This run uses the IHP SG13G2 PDK with a modified .lib file. The gates' delay, capacitance and power values were changed, so the results differ from those of the original IHP SG13G2. The other PDK files (.lef, .gds, wire RC) are unchanged.

--- src/rtl/multi_delay_wakeup.sv ---
// Multi-channel delay/wakeup timer: per-channel one-shot or periodic countdown,
// with pending wakeups round-robin arbitrated onto a single registered valid/ready port.
module multi_delay_wakeup #(
  parameter  int CH    = 4,
  parameter  int DLY_W = 8,
  localparam int CH_W  = (CH > 1) ? $clog2(CH) : 1
) (
  input  logic             clk,
  input  logic             rst,
  input  logic             load_valid,
  output logic             load_ready,
  input  logic [CH_W-1:0]  load_ch,
  input  logic [DLY_W-1:0] load_dly,
  input  logic             load_periodic,
  input  logic [CH-1:0]    cancel,
  output logic             wake_valid,
  output logic [CH_W-1:0]  wake_ch,
  input  logic             wake_ready,
  output logic [CH-1:0]    busy
);

  localparam logic [1:0] S_IDLE  = 2'd0;
  localparam logic [1:0] S_COUNT = 2'd1;
  localparam logic [1:0] S_PEND  = 2'd2;
  localparam logic [DLY_W-1:0] DLY_ONE = {{(DLY_W-1){1'b0}}, 1'b1};

  logic [1:0]       r_state  [CH];
  logic [DLY_W-1:0] r_cnt    [CH];
  logic [DLY_W-1:0] r_reload [CH];
  logic [CH-1:0]    r_per;
  logic [CH-1:0]    r_busy;
  logic             r_wake_valid;
  logic [CH_W-1:0]  r_wake_ch;
  logic [CH_W-1:0]  r_last;

  logic [1:0]       w_state_nxt  [CH];
  logic [DLY_W-1:0] w_cnt_nxt    [CH];
  logic [DLY_W-1:0] w_reload_nxt [CH];
  logic [CH-1:0]    w_per_nxt;
  logic             w_load_pend;
  logic             w_load_fire;
  logic             w_accept;
  logic [DLY_W-1:0] w_dly_eff;
  logic             w_gnt_any;
  logic [CH_W-1:0]  w_gnt_ch;
  logic [CH_W-1:0]  w_idx;

  // Loads are refused only while the addressed channel holds a pending wakeup
  always_comb begin
    w_load_pend = 1'b0;
    for (int i = 0; i < CH; i++) begin
      if (load_ch == CH_W'(i)) begin
        w_load_pend = (r_state[i] == S_PEND);
      end else begin
        w_load_pend = w_load_pend;
      end
    end
  end

  assign load_ready  = rst & ~w_load_pend;
  assign w_load_fire = load_valid & load_ready;
  assign w_accept    = r_wake_valid & wake_ready;
  assign w_dly_eff   = (load_dly == {DLY_W{1'b0}}) ? DLY_ONE : load_dly;

  // Per-channel next state; priority is cancel > load > accept > countdown
  always_comb begin
    for (int i = 0; i < CH; i++) begin
      w_state_nxt[i]  = r_state[i];
      w_cnt_nxt[i]    = r_cnt[i];
      w_reload_nxt[i] = r_reload[i];
      w_per_nxt[i]    = r_per[i];
      if (cancel[i]) begin
        w_state_nxt[i] = S_IDLE;
        w_cnt_nxt[i]   = {DLY_W{1'b0}};
      end else if (w_load_fire && (load_ch == CH_W'(i))) begin
        w_state_nxt[i]  = S_COUNT;
        w_cnt_nxt[i]    = w_dly_eff;
        w_reload_nxt[i] = w_dly_eff;
        w_per_nxt[i]    = load_periodic;
      end else if (w_accept && (r_wake_ch == CH_W'(i))) begin
        if (r_per[i]) begin
          w_state_nxt[i] = S_COUNT;
          w_cnt_nxt[i]   = r_reload[i];
        end else begin
          w_state_nxt[i] = S_IDLE;
        end
      end else if (r_state[i] == S_COUNT) begin
        if (r_cnt[i] == DLY_ONE) begin
          w_state_nxt[i] = S_PEND;
        end else begin
          w_cnt_nxt[i] = r_cnt[i] - DLY_ONE;
        end
      end else begin
        w_state_nxt[i] = r_state[i];
      end
    end
  end

  // Round-robin search over next-cycle PEND channels; descending loop keeps the nearest hit
  always_comb begin
    w_gnt_any = 1'b0;
    w_gnt_ch  = {CH_W{1'b0}};
    w_idx     = {CH_W{1'b0}};
    for (int k = CH; k >= 1; k--) begin
      w_idx = CH_W'((int'(r_last) + k) % CH);
      if (w_state_nxt[w_idx] == S_PEND) begin
        w_gnt_any = 1'b1;
        w_gnt_ch  = w_idx;
      end else begin
        w_gnt_any = w_gnt_any;
      end
    end
  end

  // Channel state, wake port lock and arbitration pointer
  always_ff @(posedge clk or negedge rst) begin
    if (!rst) begin
      for (int i = 0; i < CH; i++) begin
        r_state[i]  <= S_IDLE;
        r_cnt[i]    <= {DLY_W{1'b0}};
        r_reload[i] <= {DLY_W{1'b0}};
      end
      r_per        <= {CH{1'b0}};
      r_busy       <= {CH{1'b0}};
      r_wake_valid <= 1'b0;
      r_wake_ch    <= {CH_W{1'b0}};
      r_last       <= CH_W'(CH - 1);
    end else begin
      for (int i = 0; i < CH; i++) begin
        r_state[i]  <= w_state_nxt[i];
        r_cnt[i]    <= w_cnt_nxt[i];
        r_reload[i] <= w_reload_nxt[i];
        r_busy[i]   <= (w_state_nxt[i] != S_IDLE);
      end
      r_per <= w_per_nxt;
      if (w_accept) begin
        r_last <= r_wake_ch;
      end else begin
        r_last <= r_last;
      end
      // A held wakeup stays locked until accepted or its channel is cancelled
      if (r_wake_valid) begin
        if (w_accept || cancel[r_wake_ch]) begin
          r_wake_valid <= 1'b0;
        end else begin
          r_wake_valid <= 1'b1;
        end
      end else if (w_gnt_any) begin
        r_wake_valid <= 1'b1;
        r_wake_ch    <= w_gnt_ch;
      end else begin
        r_wake_valid <= 1'b0;
      end
    end
  end

  assign wake_valid = r_wake_valid;
  assign wake_ch    = r_wake_ch;
  assign busy       = r_busy;

endmodule

--- config.mk ---
export PLATFORM = ihp-sg13g2
export DESIGN_NAME = multi_delay_wakeup
export DESIGN_NICKNAME = d
export VERILOG_FILES = /design/src/rtl/multi_delay_wakeup.sv
export SDC_FILE = /design/constraint.sdc
export NUM_CORES = 1
export LEC_CHECK = 0
export ABC_AREA = 1
export BUFFER_PORTS_ARGS = -buffer_cell sg13g2_buf_1
export CORE_AREA = 24 24 133 157
export CTS_BUF_LIST = sg13g2_buf_4 sg13g2_buf_8
export CTS_CLUSTER_DIAMETER = 50
export DETAILED_ROUTE_END_ITERATION = 6
export DIE_AREA = 0 0 157 181
export LIB_FILES = /design/modified/sg13g2_stdcell_typ_1p20V_25C.lib
export PLACE_DENSITY = 0.94
export SYNTH_ARGS = -nofsm -noshare
export SYNTH_HDL_FRONTEND = slang
export SYNTH_SLANG_ARGS = --single-unit
--- constraint.sdc ---
create_clock -name clk -period 3.69 [get_ports clk]
set_input_delay 1.107 -clock clk [delete_from_list [all_inputs] [get_ports clk]]
set_output_delay 1.107 -clock clk [all_outputs]
set_load 0.03 [all_outputs]
--- ihp-sg13g2_excerpts/config.mk ---
# Excerpt of ihp-sg13g2/config.mk
# The design's config.mk overrides what is set with ?=.
export DONT_USE_CELLS += \
sg13g2_lgcp_1 \
sg13g2_sighold \
sg13g2_slgcp_1 \
sg13g2_dfrbp_2
export IO_PLACER_V ?= Metal2
export IO_PLACER_H ?= Metal3
export MIN_ROUTING_LAYER    ?= Metal2
export MAX_ROUTING_LAYER    ?= Metal5
--- ihp-sg13g2_excerpts/tech.lef ---
# Excerpt of ihp-sg13g2/lef/sg13g2_tech.lef
LAYER Metal2
  TYPE ROUTING ;
  DIRECTION VERTICAL ;
  PITCH 0.48 ;
  WIDTH 0.20 ;
END Metal2
LAYER Metal3
  TYPE ROUTING ;
  DIRECTION HORIZONTAL ;
  PITCH 0.42 ;
  WIDTH 0.20 ;
END Metal3
LAYER Metal4
  TYPE ROUTING ;
  DIRECTION VERTICAL ;
  PITCH 0.48 ;
  WIDTH 0.20 ;
END Metal4
LAYER Metal5
  TYPE ROUTING ;
  DIRECTION HORIZONTAL ;
  PITCH 0.42 ;
  WIDTH 0.20 ;
END Metal5
# Excerpt of ihp-sg13g2/lef/sg13g2_stdcell.lef
SITE CoreSite
  CLASS CORE ;
  SIZE 0.48 BY 3.78 ;
END CoreSite
--- ihp-sg13g2_excerpts/setRC.tcl ---
# Excerpt of ihp-sg13g2/setRC.tcl
# Resistance in kohm and capacitance in pF, per um of wire. Final timing uses extracted values instead.
set_layer_rc -layer Metal2 -resistance 2.53519E-03 -capacitance 1.69121E-04
set_layer_rc -layer Metal3 -resistance 1.54329E-03 -capacitance 1.82832E-04
set_layer_rc -layer Metal4 -resistance 6.31424E-04 -capacitance 1.66454E-04
set_layer_rc -layer Metal5 -resistance 6.84051E-04 -capacitance 8.57431E-05
set_wire_rc -signal -resistance 2.07259E-03 -capacitance 1.73072E-04
set_wire_rc -clock -resistance 2.48603E-03 -capacitance 1.44812E-04
--- ihp-sg13g2_excerpts/modified/cells.lib ---
/* modified .lib: these are not the original PDK's values */
/* An excerpt, not the whole library; the values are the modified ones that the flow read. Cells:
   for some kinds of gate, the type with the most instances after synthesis of the first run. Some
   cells of the worst setup path after layout of the first run are included. Delay tables are given
   for some arcs of that path, cut to the rows and columns near its slews and loads. The other
   tables are samples, cut to their first index points. Everything else is left out. */
/* /design/modified/sg13g2_stdcell_typ_1p20V_25C.lib (modified) */
library (sg13g2_stdcell_typ_1p20V_25C) {
  delay_model : table_lookup;
  capacitive_load_unit (1,pf);
  leakage_power_unit : "1pW";
  time_unit : "1ns";
  voltage_unit : "1V";
  nom_voltage : 1.2;
  power_lut_template (POWER_7x7ds1) {
    variable_1 : input_transition_time;
    variable_2 : total_output_net_capacitance;
  }
  lu_table_template (TIMING_DELAY_7x7ds1) {
    variable_1 : input_net_transition;
    variable_2 : total_output_net_capacitance;
  }
  power_lut_template (passive_POWER_7x1ds1) {
    variable_1 : input_transition_time;
  }
  cell (sg13g2_a21o_1) {
    area : 12.7008;
    cell_leakage_power : 72.8162;
    pin (X) {
      direction : "output";
      function : "((A1*A2)+B1)";
      timing () {
        related_pin : "A1";
        timing_sense : positive_unate;
        timing_type : combinational;
        cell_rise (TIMING_DELAY_7x7ds1) {
          index_1 ("0.0186, 0.0966, 0.174");
          index_2 ("0.001, 0.0234");
          values ( \
            "0.0823841, 0.154489", \
            "0.118976, 0.191208", \
            "0.144908, 0.218286" \
          );
        }
      }
    }
    pin (A1) {
      direction : "input";
      capacitance : 0.00350568;
      rise_capacitance : 0.00349587;
      fall_capacitance : 0.0035155;
    }
    pin (A2) {
      direction : "input";
      capacitance : 0.00362147;
      rise_capacitance : 0.00367829;
      fall_capacitance : 0.00356463;
    }
    pin (B1) {
      direction : "input";
      capacitance : 0.0033948;
      rise_capacitance : 0.00347779;
      fall_capacitance : 0.00331183;
    }
  }
  cell (sg13g2_and2_1) {
    area : 9.072;
    cell_leakage_power : 56.4201;
    pin (X) {
      direction : "output";
      function : "(A*B)";
      timing () {
        related_pin : "A";
        timing_sense : positive_unate;
        timing_type : combinational;
        cell_rise (TIMING_DELAY_7x7ds1) {
          index_1 ("0.0186, 0.0966, 0.174");
          index_2 ("0.001, 0.0234");
          values ( \
            "0.0762421, 0.155344", \
            "0.11326, 0.193482", \
            "0.137553, 0.218724" \
          );
        }
      }
    }
    pin (A) {
      direction : "input";
      capacitance : 0.00266969;
      rise_capacitance : 0.00267159;
      fall_capacitance : 0.00266778;
    }
    pin (B) {
      direction : "input";
      capacitance : 0.00266293;
      rise_capacitance : 0.00271897;
      fall_capacitance : 0.00260688;
    }
  }
  cell (sg13g2_buf_1) {
    area : 7.2576;
    pin (X) {
      direction : "output";
      function : "A";
      timing () {
        related_pin : "A";
        timing_sense : positive_unate;
        timing_type : combinational;
        cell_rise (TIMING_DELAY_7x7ds1) {
          index_1 ("0.0186, 0.0966");
          index_2 ("0.001, 0.0234, 0.039");
          values ( \
            "0.0745514, 0.172973, 0.238337", \
            "0.124461, 0.223842, 0.289312" \
          );
        }
      }
    }
    pin (A) {
      direction : "input";
      capacitance : 0.00242183;
      rise_capacitance : 0.00245322;
      fall_capacitance : 0.00239043;
    }
  }
  cell (sg13g2_buf_8) {
    area : 23.5872;
    cell_leakage_power : 526.444;
    pin (X) {
      direction : "output";
      function : "A";
    }
    pin (A) {
      direction : "input";
      capacitance : 0.00916538;
      rise_capacitance : 0.00931847;
      fall_capacitance : 0.00901231;
    }
  }
  cell (sg13g2_dfrbpq_1) {
    area : 48.9888;
    cell_leakage_power : 321.625;
    pin (Q) {
      direction : "output";
      function : "IQ";
      timing () {
        related_pin : "CLK";
        timing_sense : non_unate;
        timing_type : rising_edge;
        cell_rise (TIMING_DELAY_7x7ds1) {
          index_1 ("0.0186, 0.0966, 0.174");
          index_2 ("0.001, 0.0234");
          values ( \
            "0.143807, 0.203832", \
            "0.178372, 0.238926", \
            "0.201988, 0.26243" \
          );
        }
      }
    }
    pin (CLK) {
      direction : "input";
      capacitance : 0.00293586;
      rise_capacitance : 0.00314751;
      fall_capacitance : 0.00268893;
      internal_power () {
        rise_power (passive_POWER_7x1ds1) {
          index_1 ("0.0186, 0.0966, 0.174");
          values ( \
            "0.00972118, 0.00938124, 0.00940447" \
          );
        }
      }
    }
    pin (D) {
      direction : "input";
      capacitance : 0.0015048;
      rise_capacitance : 0.0014941;
      fall_capacitance : 0.0015155;
    }
    pin (RESET_B) {
      direction : "input";
      capacitance : 0.00539186;
      rise_capacitance : 0.00540239;
      fall_capacitance : 0.00538308;
    }
    ff (IQ,IQN) {
      clear : "RESET_B'";
      clocked_on : "CLK";
      next_state : "D";
    }
  }
  cell (sg13g2_inv_1) {
    area : 5.4432;
    cell_leakage_power : 47.8824;
    pin (Y) {
      direction : "output";
      function : "!(A)";
    }
    pin (A) {
      direction : "input";
      capacitance : 0.00321154;
      rise_capacitance : 0.0032695;
      fall_capacitance : 0.0031536;
    }
  }
  cell (sg13g2_inv_2) {
    area : 7.2576;
    pin (Y) {
      direction : "output";
      function : "!(A)";
      timing () {
        related_pin : "A";
        timing_sense : negative_unate;
        timing_type : combinational;
        cell_fall (TIMING_DELAY_7x7ds1) {
          index_1 ("0.0186, 0.0966, 0.174");
          index_2 ("0.001, 0.0468, 0.078");
          values ( \
            "0.0179949, 0.0745336, 0.110402", \
            "0.0355868, 0.121939, 0.161242", \
            "0.0446807, 0.157238, 0.203436" \
          );
        }
      }
    }
    pin (A) {
      direction : "input";
      capacitance : 0.00635587;
      rise_capacitance : 0.00646957;
      fall_capacitance : 0.00624215;
    }
  }
  cell (sg13g2_mux2_1) {
    area : 18.144;
    cell_leakage_power : 130.56;
    pin (X) {
      direction : "output";
      function : "(!S*A0)+(S*A1)";
      timing () {
        related_pin : "A0";
        timing_sense : positive_unate;
        timing_type : combinational;
        cell_rise (TIMING_DELAY_7x7ds1) {
          index_1 ("0.0186, 0.0966, 0.174");
          index_2 ("0.001, 0.0234, 0.039");
          values ( \
            "0.0777625, 0.147273, 0.190965", \
            "0.112718, 0.182556, 0.226343", \
            "0.136505, 0.207222, 0.25115" \
          );
        }
      }
    }
    pin (A0) {
      direction : "input";
      capacitance : 0.00322544;
      rise_capacitance : 0.00327469;
      fall_capacitance : 0.00317617;
    }
    pin (A1) {
      direction : "input";
      capacitance : 0.00334615;
      rise_capacitance : 0.0033952;
      fall_capacitance : 0.00329709;
    }
    pin (S) {
      direction : "input";
      capacitance : 0.00585836;
      rise_capacitance : 0.00591204;
      fall_capacitance : 0.00580467;
    }
  }
  cell (sg13g2_nand2_1) {
    area : 7.2576;
    cell_leakage_power : 47.9349;
    pin (Y) {
      direction : "output";
      function : "!(A*B)";
      internal_power () {
        related_pin : "B";
        rise_power (POWER_7x7ds1) {
          index_1 ("0.0186, 0.0966");
          index_2 ("0.001, 0.0234");
          values ( \
            "0.00130434, 0.001403", \
            "0.00120234, 0.00131197" \
          );
        }
      }
    }
    pin (A) {
      direction : "input";
      capacitance : 0.00288593;
      rise_capacitance : 0.00292764;
      fall_capacitance : 0.00284422;
    }
    pin (B) {
      direction : "input";
      capacitance : 0.00297812;
      rise_capacitance : 0.00309603;
      fall_capacitance : 0.0028602;
    }
  }
  cell (sg13g2_nand2_2) {
    area : 10.8864;
    pin (Y) {
      direction : "output";
      function : "!(A*B)";
      timing () {
        related_pin : "A";
        timing_sense : negative_unate;
        timing_type : combinational;
        cell_rise (TIMING_DELAY_7x7ds1) {
          index_1 ("0.0186, 0.0966, 0.174");
          index_2 ("0.001, 0.0468");
          values ( \
            "0.0194226, 0.0823584", \
            "0.0370233, 0.122884", \
            "0.0455276, 0.154815" \
          );
        }
      }
    }
    pin (A) {
      direction : "input";
      capacitance : 0.00559162;
      rise_capacitance : 0.00568422;
      fall_capacitance : 0.00549903;
    }
    pin (B) {
      direction : "input";
      capacitance : 0.00571313;
      rise_capacitance : 0.00595231;
      fall_capacitance : 0.00547395;
    }
  }
  cell (sg13g2_nand3_1) {
    area : 9.072;
    pin (Y) {
      direction : "output";
      function : "!(A*B*C)";
      timing () {
        related_pin : "A";
        timing_sense : negative_unate;
        timing_type : combinational;
        cell_fall (TIMING_DELAY_7x7ds1) {
          index_1 ("0.0186, 0.0966");
          index_2 ("0.001, 0.0234, 0.039");
          values ( \
            "0.0417331, 0.171231, 0.259641", \
            "0.0659496, 0.206227, 0.29514" \
          );
        }
      }
    }
    pin (A) {
      direction : "input";
      capacitance : 0.00287977;
      rise_capacitance : 0.00291574;
      fall_capacitance : 0.0028438;
    }
    pin (B) {
      direction : "input";
      capacitance : 0.00300949;
      rise_capacitance : 0.00311491;
      fall_capacitance : 0.00290407;
    }
    pin (C) {
      direction : "input";
      capacitance : 0.00297917;
      rise_capacitance : 0.00310025;
      fall_capacitance : 0.00285809;
    }
  }
  cell (sg13g2_nor2_1) {
    area : 7.2576;
    cell_leakage_power : 38.1448;
    pin (Y) {
      direction : "output";
      function : "!(A+B)";
    }
    pin (A) {
      direction : "input";
      capacitance : 0.00340556;
      rise_capacitance : 0.00337364;
      fall_capacitance : 0.00343748;
    }
    pin (B) {
      direction : "input";
      capacitance : 0.00326935;
      rise_capacitance : 0.0033519;
      fall_capacitance : 0.00318678;
    }
  }
  cell (sg13g2_nor2_2) {
    area : 10.8864;
    pin (Y) {
      direction : "output";
      function : "!(A+B)";
      timing () {
        related_pin : "B";
        timing_sense : negative_unate;
        timing_type : combinational;
        cell_rise (TIMING_DELAY_7x7ds1) {
          index_1 ("0.0186, 0.0966, 0.174, 0.3294");
          index_2 ("0.001, 0.0234");
          values ( \
            "0.0425534, 0.136065", \
            "0.0706713, 0.182542", \
            "0.08514, 0.22141", \
            "0.105206, 0.280846" \
          );
        }
      }
    }
    pin (A) {
      direction : "input";
      capacitance : 0.00649972;
      rise_capacitance : 0.00644851;
      fall_capacitance : 0.00655092;
    }
    pin (B) {
      direction : "input";
      capacitance : 0.00627684;
      rise_capacitance : 0.00644125;
      fall_capacitance : 0.00611241;
    }
  }
  cell (sg13g2_o21ai_1) {
    area : 9.072;
    cell_leakage_power : 93.7136;
    pin (Y) {
      direction : "output";
      function : "!((A1+A2)*B1)";
      timing () {
        related_pin : "A1";
        timing_sense : negative_unate;
        timing_type : combinational;
        cell_rise (TIMING_DELAY_7x7ds1) {
          index_1 ("0.0186, 0.0966, 0.174");
          index_2 ("0.001, 0.0234");
          values ( \
            "0.0868939, 0.290715", \
            "0.123953, 0.332842", \
            "0.148049, 0.368895" \
          );
        }
      }
      internal_power () {
        related_pin : "B1";
        rise_power (POWER_7x7ds1) {
          index_1 ("0.0186, 0.0966, 0.174");
          index_2 ("0.001, 0.0234");
          values ( \
            "0.00162257, 0.00211461", \
            "0.00147563, 0.00188848", \
            "0.00161769, 0.00174989" \
          );
        }
      }
    }
    pin (A1) {
      direction : "input";
      capacitance : 0.00377614;
      rise_capacitance : 0.00387988;
      fall_capacitance : 0.00367239;
    }
    pin (A2) {
      direction : "input";
      capacitance : 0.00374147;
      rise_capacitance : 0.00395084;
      fall_capacitance : 0.0035321;
    }
    pin (B1) {
      direction : "input";
      capacitance : 0.00359479;
      rise_capacitance : 0.00369557;
      fall_capacitance : 0.003494;
    }
  }
  cell (sg13g2_xnor2_1) {
    area : 14.5152;
    cell_leakage_power : 128.546;
    pin (Y) {
      direction : "output";
      function : "!(A^B)";
      timing () {
        related_pin : "A";
        timing_sense : non_unate;
        timing_type : combinational;
        cell_rise (TIMING_DELAY_7x7ds1) {
          index_1 ("0.0186, 0.0966");
          index_2 ("0.001, 0.0234, 0.039");
          values ( \
            "0.0533082, 0.182687, 0.27082", \
            "0.080299, 0.214211, 0.302701" \
          );
        }
      }
    }
    pin (A) {
      direction : "input";
      capacitance : 0.00657749;
      rise_capacitance : 0.00661633;
      fall_capacitance : 0.00653866;
    }
    pin (B) {
      direction : "input";
      capacitance : 0.00595332;
      rise_capacitance : 0.00597824;
      fall_capacitance : 0.0059284;
    }
  }
}
The following results are with the modified .lib, not the original.
The excerpt's cells in the synthesized netlist of the first run
- instances and area (library cell ; count ; total area (um2)):
    nand2_1 ; 194 ; 1408.0
    inv_1 ; 123 ; 669.5
    o21ai_1 ; 108 ; 979.8
    dfrbpq_1 ; 85 ; 4164.0
    nand3_1 ; 45 ; 408.2
    a21o_1 ; 25 ; 317.5
    inv_2 ; 14 ; 101.6
    nand2_2 ; 13 ; 141.5
    nor2_1 ; 13 ; 94.3
    nor2_2 ; 8 ; 87.1
    buf_8 ; 7 ; 165.1
    xnor2_1 ; 5 ; 72.6
    and2_1 ; 5 ; 45.4
    buf_1 ; 4 ; 29.0
    mux2_1 ; 3 ; 54.4
    types not in the excerpt (10) ; 46 ; 488.1
    total ; 698 ; 9226.2

Slew, load and delay along the final worst setup path of the first run
With extracted wires. A load is pins plus wire; the timer also models wire resistance, so a delay can differ from the table's value at that load.
- path type: input-to-output
- arrival at the input port: 1.1070 ns
- arc by arc (library cell ; arc ; edge in and out ; input wire delay (ns) ; input transition (ns) ; fanout ; output load (pF) ; cell delay (ns)):
    buf_1 ; A -> X ; rise -> rise ; 0.0000 ; 0.0001 ; 4 ; 0.0216 ; 0.1528
    inv_2 ; A -> Y ; rise -> fall ; 0.0001 ; 0.1421 ; 1 ; 0.0075 ; 0.0553
    nand2_2 ; A -> Y ; fall -> rise ; 0.0001 ; 0.0379 ; 1 ; 0.0077 ; 0.0338
    inv_2 ; A -> Y ; rise -> fall ; 0.0001 ; 0.0424 ; 2 ; 0.0114 ; 0.0383
    nand2_2 ; A -> Y ; fall -> rise ; 0.0001 ; 0.0277 ; 1 ; 0.0054 ; 0.0278
    nand3_1 ; A -> Y ; rise -> fall ; 0.0000 ; 0.0258 ; 2 ; 0.0142 ; 0.1210
    nor2_2 ; B -> Y ; fall -> rise ; 0.0001 ; 0.1458 ; 2 ; 0.0076 ; 0.1174
    buf_1 ; A -> X ; rise -> rise ; 0.0001 ; 0.0937 ; 1 ; 0.0343 ; 0.2673
- arrival: 1.9216 ns
- data required time: 2.5830 ns
- setup slack: 0.6614 ns

The following results are with the modified .lib, not the original.
==> metrics, run 1 <==
Crit path required time=2.58 ns; die area=28400 sq um; largest net degree at the start of global routing=17; worst-skew pair later-pin latency=0.55 ns; RD Place Congestion=0.502; H-tree Lvls=4; setup_tns=0 ns; crit share post-route=0.821; Mapped Nets=717; Reg clk slew, reported paths=0.06 ns; antenna violations before repair=0; TAP cells=0; post-CTS setup buffer count=0; Max Cap Viol=0; Setup WS post-layout=0.661 ns; area delta synth->final=6.57%; Flop pwr share=0.508; routed wire length=17200 microns; Metal3 routed WL=6240 microns; DRC=0; number of DRC markers in iteration 0=407; Sw Ratio=0.343; failing checks=fanout limit; Slew Viols, Final=0; startpoint types=input port; worst min-delay path class=flip-flop to flip-flop; Root Driver=buf_4; Lkg Pwr=186 nW; via/cell ratio=6.28; CTS max path bufs=2; synth warn=1; Arrival @ worst endpoint=1.92 ns; GRT overflow=0; maximum vdd drop=3850 uV; I/O Buffers=26; switching pwr=1.00 mW; RSZ-0062 raised after global routing=false; crit path kind=input port to output pin; core area=14000 sq um; pwr dens=297 nW/um^2; status=complete, but fails checks; worst path cell trace=buf_1, inv_2, nand2_2, inv_2, nand2_2, nand3_1, nor2_2, buf_1; DP Wirelength=13300 microns; Metal4 WL=1700 microns; layout cell share with drive strength beyond 1=0.0729; CTS tree=done; combinational share of power=0.325; first drt pass iteration count=5; minimum clock period=3.03 ns; slew of the pin with the lowest slew margin=0.380 ns; crit path max-delay cell type=buf_1; I/O pin cnt=27; Yosys reg bits=85; Clock Power Share=0.167; # diodes=0; Mapped Cells=698; vias in the first global route=4513; Rel. slew slack=0.848; sequential area share after synthesis=0.451; distinct cell type count after synthesis=25; clock sinks=85; DRT Metal2 WL=9290 microns; critical path capture point type=output pin; hold_buf cts=0; std cell rows=34; Starting Density=0.659; most common cell after layout, fill and taps aside=nand2_1; setup violators final=0; Fin. Hold Viols=0; height of the die=181 microns; clk_skew=0.00535 ns; via count=4823; gr usage total=0.0862; pre-CTS WS=0.502 ns; Synth Cell Area=9230 sq um; fmax=330 MHz; CTS resizes=0; Final nets=778; Syn Area/Cell=13.2 sq um; CP peak stage delay=0.27 ns; wire length of the first global-routing pass=28500 microns; CP max FO=4; Post-DRT Antenna Nets=0; drt wl/cell=22.4 microns; max-fanout violation count=1; die width=157 microns; commonest cells after routing, fill and taps aside=nand2_1, inv_1, o21ai_1; Cell Int Power=1.92 mW; CTS Buf Count=17
-- path summary, 6_finish.rpt --
check	from	end	slack [ns]	cells past startpoint
max	load_ch[0]	load_ready	0.66	8
min	r_per[2]	r_per[2]	0.32	1
max reg2reg	wake_ch[1]	r_cnt[12]	1.40	9
min reg2reg	r_per[2]	r_per[2]	0.32	1
max in group asynchronous	rst	r_reload[4]	1.49	4
min in group asynchronous	rst	r_cnt[24]	0.93	1
-- worst max-delay path: cells and delay by family --
kind	cells	cell delay [ns]
AND/OR/NAND/NOR	4	0.30
buffers and inverters	4	0.52
-- registers in the layout, indices dropped and copies added (netlist names) --
signal / count
r_cnt: 32
r_reload: 32
r_state: 8
busy: 4
r_per: 4
r_last: 2
wake_ch: 2
wake_valid: 1
-- routing by layer --
metal	GRT usage	part of all wire	vias to the layer above
Metal1	-	-	2396
Metal2	0.236	0.54	2151
Metal3	0.112	0.36	276
Metal4	0.0100	0.099	0
Metal5	0	0	-
-- power by group through the flow --
stage	registers [mW]	clock network (mW)	logic, mW
4_1_cts	1.48	0.494	0.936
5_1_grt	1.50	0.532	1.07
2_1_floorplan	1.49	0	0.704
6_report	1.48	0.490	0.949
3_5_place_dp	1.50	0	0.917
3_3_place_gp	1.49	0	0.862
-- synthesized netlist by cell type --
cell	count	area, sq um
nand2_1	194	1410
inv_1	123	670
o21ai_1	108	980
dfrbpq_1	85	4160
nand3_1	45	408
a21o_1	25	318
inv_2	14	102
nand2_2	13	142
nand2b_1	13	118
nor2_1	13	94.3
a21oi_1	8	72.6
nand4_1	8	87.1
nor2_2	8	87.1
buf_8	7	165
and2_1	5	45.4
buf_2	5	45.4
xnor2_1	5	72.6
buf_1	4	29.0
buf_4	4	58.1
nand3b_1	4	50.8
mux2_1	3	54.4
inv_4	1	10.9
mux2_2	1	20.0
nand2b_2	1	14.5
nor4_1	1	10.9
-- stage by stage --
step,std cells,cell area (sq um),hold WS (ns),utilization,total power [mW]
after global routing,768,9830,0.329,0.702,3.10
after global placement,739,9370,0.297,0.669,2.36
after CTS,768,9830,0.318,0.702,2.91
after floorplan,698,9230,0.283,-,2.20
final,768,9830,0.318,0.702,2.92
after detailed placement,740,9380,0.300,0.670,2.42
-- layout make-up --
type / instances / area (sq um)
Multi-Input combinational cell: 455 / 3980
Timing Repair Buffer: 62 / 452
Clock inverter: 11 / 59.9
Sequential cell: 85 / 4160
Fill cell: 646 / 4170
Clock buffer: 17 / 392
Inverter: 138 / 782
-- kinds of logic after synthesis --
family | synth area share
xor gates and xnor gates | 0.00787
AOI/OAI and AO/OA | 0.148
DFF | 0.451
muxes | 0.00806
buffers and inverters | 0.117
and+or+nand+nor | 0.267
No activity file was read; power rests on OpenSTA's default activity.
==> inputs of run 2 (changes only) <==
- ABC_AREA: 1 -> 0
- CORE_AREA: 24 24 133 157 -> 24 24 135 160
- DIE_AREA: 0 0 157 181 -> 0 0 159 184
- PLACE_DENSITY: 0.94 -> 0.89
- clock period: 3.69 -> 3.1 ns (I/O delays scaled with it)
The following results are with the modified .lib, not the original.
==> metrics, run 2 <==
synth warn=1; commonest cells after routing, fill and taps aside=dfrbpq_1, buf_1, o21ai_1; Hold Path Depth=1; grt Metal3 use=0.118; Rel. slew slack=0.821; top cell type's share of synthesized area=0.465; RSZ-0062 raised after global routing=false; CTS max path bufs=2; CTS Buf Count=17; largest net degree at the start of global routing=17; Synth Cell Area=8960 sq um; GRT overflow=0; failing checks=fanout limit; sequential area share after synthesis=0.465; Final nets=612; # fillers=694; pwr dens=285 nW/um^2; core area=14700 sq um; Slew Viols, Final=0; routed wire length=17100 microns; Reg area=4160 sq um; Placed Instance Area=9070 sq um; CTS resizes=0; startpoint types=input port; routing usage on Metal2=0.214; clock sinks=85; fmax=369 MHz; cell area after layout=9520 sq um; distinct cell type count after synthesis=38; die area=29300 sq um; gr usage total=0.0809; Metal4 GRT Util=0.00326; Arrival @ worst endpoint=1.78 ns; layout cell share with drive strength beyond 1=0.0598; status=complete, but fails checks; H-tree Lvls=4; Setup WS post-layout=0.389 ns; worst r2r src=r_cnt[20]; most common cell in the netlist=dfrbpq_1; wire length of the first global-routing pass=27200 microns; Reg clk slew, reported paths=0.06 ns; DRC=0; Top Registers=r_cnt: 32 flops, r_reload: 32 flops, r_state: 8 flops; Starting Density=0.611; placed cells=574; Main synth FF type=dfrbpq_1; most common cell after layout, fill and taps aside=dfrbpq_1; height of the die=184 microns; footprint of the multi-input gates=4200 sq um; Synth top cells by count=dfrbpq_1, o21ai_1, mux2_1; area leader, netlist=dfrbpq_1; first drt pass iteration count=4; Syn Area/Cell=16.6 sq um; busiest layer in global routing=Metal2; crit share post-route=0.875; Fin. Hold Viols=0; Lkg Pwr=212 nW; Worst Hold End=r_reload[26]; fin cells=602; hold_buf cts=0; Crit path required time=2.17 ns; max-fanout violation count=1; number of DRC markers in iteration 0=390; TAP cells=0; DP Wirelength=13100 microns; Post-DRT Antenna Nets=0; Max Cap Viol=0; antenna violations before repair=0; min-delay src=r_reload[26]; std cell rows=35; Crit Reg-Reg Endpoint=r_cnt[17]; worst min-delay path class=flip-flop to flip-flop; I/O pin cnt=27; R2R cell count=7; final core utilization=0.649; flop-to-flop setup slack=0.96 ns; WHS=0.315 ns; crit path kind=input port to output pin; CTS tree=done; via/cell ratio=7.12; drt wl/cell=28.4 microns; minimum clock period=2.71 ns; pre-CTS WS=0.317 ns; maximum vdd drop=2610 uV; Mapped Nets=558; I/O Buffers=26; RD Place Congestion=0.540; # diodes=0; Yosys reg bits=85; worst-skew pair later-pin latency=0.56 ns; Root Driver=buf_4; CP max FO=5; Mapped Cells=539; vias in the first global route=4078; die width=159 microns; via count=4285; area delta synth->final=6.26%; overall power=2.72 mW; slew of the pin with the lowest slew margin=0.450 ns; setup_tns=0 ns; dominant cells by area after synthesis=dfrbpq_1, mux2_1, o21ai_1; critical path capture point type=output pin; post-CTS setup buffer count=0; clk_skew=0.00774 ns; setup violators final=0
[run 2: cells by family after synthesis]
logic type | synth area share
buf+inv | 0.0660
xor+xnor | 0.0130
mux | 0.0956
simple gates | 0.215
compound gates | 0.145
flops | 0.465
[run 2: how the worst max path moves through the flow]
stage,slack [ns],from,endpoint
2_1_floorplan,0.82,wake_ready,r_cnt[25]
5_1_grt,0.36,load_ch[1],load_ready
3_5_place_dp,0.32,rst,r_cnt[13]
6_report,0.39,load_ch[1],load_ready
3_3_place_gp,0.37,rst,r_cnt[15]
4_1_cts,0.40,load_ch[1],load_ready
[run 2: layer usage]
metal / wire, microns / share of wire
Metal2: 8450 / 0.49
Metal3: 7330 / 0.43
Metal4: 1300 / 0.076
Metal5: 0 / 0
[run 2: power by group]
group	switching [mW]	total, mW	internal, mW
combinational	0.289	0.480	0.191
sequential	0.124	1.65	1.53
clock	0.304	0.583	0.279
total	0.717	2.72	2.00
[run 2: final cells by class]
| cell class | count | share of cell area |
|---|---|---|
| Multi-Input combinational cell | 389 | 0.441 |
| Clock inverter | 11 | 0.00629 |
| Sequential cell | 85 | 0.437 |
| Inverter | 22 | 0.0126 |
| Clock buffer | 17 | 0.0412 |
| Timing Repair Buffer | 78 | 0.0610 |
[run 2: worst max-delay path, cell delays in order]
cell and delay, ns:
buf_1 0.21, mux4_1 0.30, and2_1 0.12, buf_1 0.22
==> inputs of run 3 (changes only) <==
- CORE_AREA: 24 24 135 160 -> 24 24 138 163
- DIE_AREA: 0 0 159 184 -> 0 0 162 187
- PLACE_DENSITY: 0.89 -> 0.86
The following results are with the modified .lib, not the original.
==> metrics, run 3 (synthesized netlist as in run 2, its figures left out) <==
status=complete, but fails checks; failing checks=fanout limit; commonest cells after routing, fill and taps aside=dfrbpq_1, buf_1, o21ai_1; startpoint types=input port; wire length of the first global-routing pass=26100 microns; Starting Density=0.579; cell area after layout=9530 sq um; die width=162 microns; Reg area=4160 sq um; post-CTS setup buffer count=0; Placed Instance Area=9080 sq um; setup_tns=0 ns; Slew Viols, Final=0; max-fanout violation count=1; via/cell ratio=6.92; die area=30300 sq um; fmax=378 MHz; core area=15500 sq um; drt wl/cell=27.2 microns; vias in the first global route=3982; clk_skew=0.0109 ns; Lkg Pwr=234 nW; largest net degree at the start of global routing=17; I/O Buffers=26; CTS resizes=0; first drt pass iteration count=4; layout cell share with drive strength beyond 1=0.0596; std cell rows=36; # fillers=806; worst-skew pair later-pin latency=0.57 ns; min-delay src=r_reload[11]; footprint of the multi-input gates=4200 sq um; clock sinks=85; crit path kind=input port to output pin; area delta synth->final=6.36%; hold_buf cts=0; maximum vdd drop=2370 uV; CTS max path bufs=2; DP Wirelength=12500 microns; crit share post-route=0.854; antenna violations before repair=0; DR top layer=Metal4; Fin. Hold Viols=0; Crit path required time=2.17 ns; placed cells=576; final core utilization=0.615; Metal4 WL=673 microns; worst r2r src=r_cnt[4]; CTS tree=done; Rel. slew slack=0.802; worst min-delay path class=flip-flop to flip-flop; via count=4180; DRT Metal2 WL=8530 microns; RSZ-0062 raised after global routing=false; critical path capture point type=output pin; Root Driver=buf_4; setup violators final=0; Metal3 routed WL=7210 microns; RD Place Congestion=0.536; slew of the pin with the lowest slew margin=0.497 ns; # diodes=0; Post-DRT Antenna Nets=0; Max Cap Viol=0; minimum clock period=2.65 ns; height of the die=187 microns; gr usage total=0.0754; Final nets=614; most common cell after layout, fill and taps aside=dfrbpq_1; TAP cells=0; DRC=0; routed wire length=16400 microns; CP max FO=5; CP startpoint=load_ch[1]; Top Registers=r_cnt: 32 flops, r_reload: 32 flops, r_state: 8 flops; CTS Buf Count=17; pwr dens=284 nW/um^2; Reg clk slew, reported paths=0.06 ns; I/O pin cnt=27; number of DRC markers in iteration 0=331; fin cells=604; GRT overflow=0; H-tree Lvls=4; Arrival @ worst endpoint=1.72 ns
run 3: changes by cell type in the layout (fill, tap and decap cells not counted):
cell | previous run | this run
buf_1 | 73 | 75
buf_4 | 2 | 1
buf_2 | 4 | 5
run 3: power breakdown:
group | internal (mW) | switching, mW
sequential | 1.53 | 0.121
clock | 0.279 | 0.298
combinational | 0.191 | 0.286
run 3: path summary, 6_finish.rpt:
kind	slack, ns	cells after the start	to
min reg2reg	0.31	1	r_reload[11]
max	0.45	4	load_ready
max in group asynchronous	0.89	5	r_cnt[2]
min in group asynchronous	0.67	1	busy[0]
max reg2reg	1.07	7	r_cnt[7]
min	0.31	1	r_reload[11]
run 3: metrics by stage:
| stage | setup WS [ns] | hold slack [ns] | power, mW |
|---|---|---|---|
| 3_3_place_gp | 0.414 | 0.287 | 2.11 |
| 3_5_place_dp | 0.314 | 0.292 | 2.14 |
| 2_1_floorplan | 0.824 | 0.267 | 2.02 |
| 6_report | 0.452 | 0.305 | 2.71 |
| 4_1_cts | 0.465 | 0.307 | 2.71 |
| 5_1_grt | 0.430 | 0.313 | 2.82 |
run 3: final cells by class:
type,instances,area share
Multi-Input combinational cell,389,0.441
Timing Repair Buffer,80,0.0619
Clock buffer,17,0.0411
Inverter,22,0.0126
Clock inverter,11,0.00628
Sequential cell,85,0.437
run 3: per-layer routing:
| metal | track usage | vias up |
|---|---|---|
| Metal5 | 0 | - |
| Metal4 | 0 | 0 |
| Metal3 | 0.114 | 147 |
| Metal2 | 0.198 | 1936 |
| Metal1 | - | 2097 |
run 3: worst max-delay path: stages:
cell    delay [ns]
buf_1         0.20
mux4_1        0.28
and2_1        0.09
buf_1         0.21
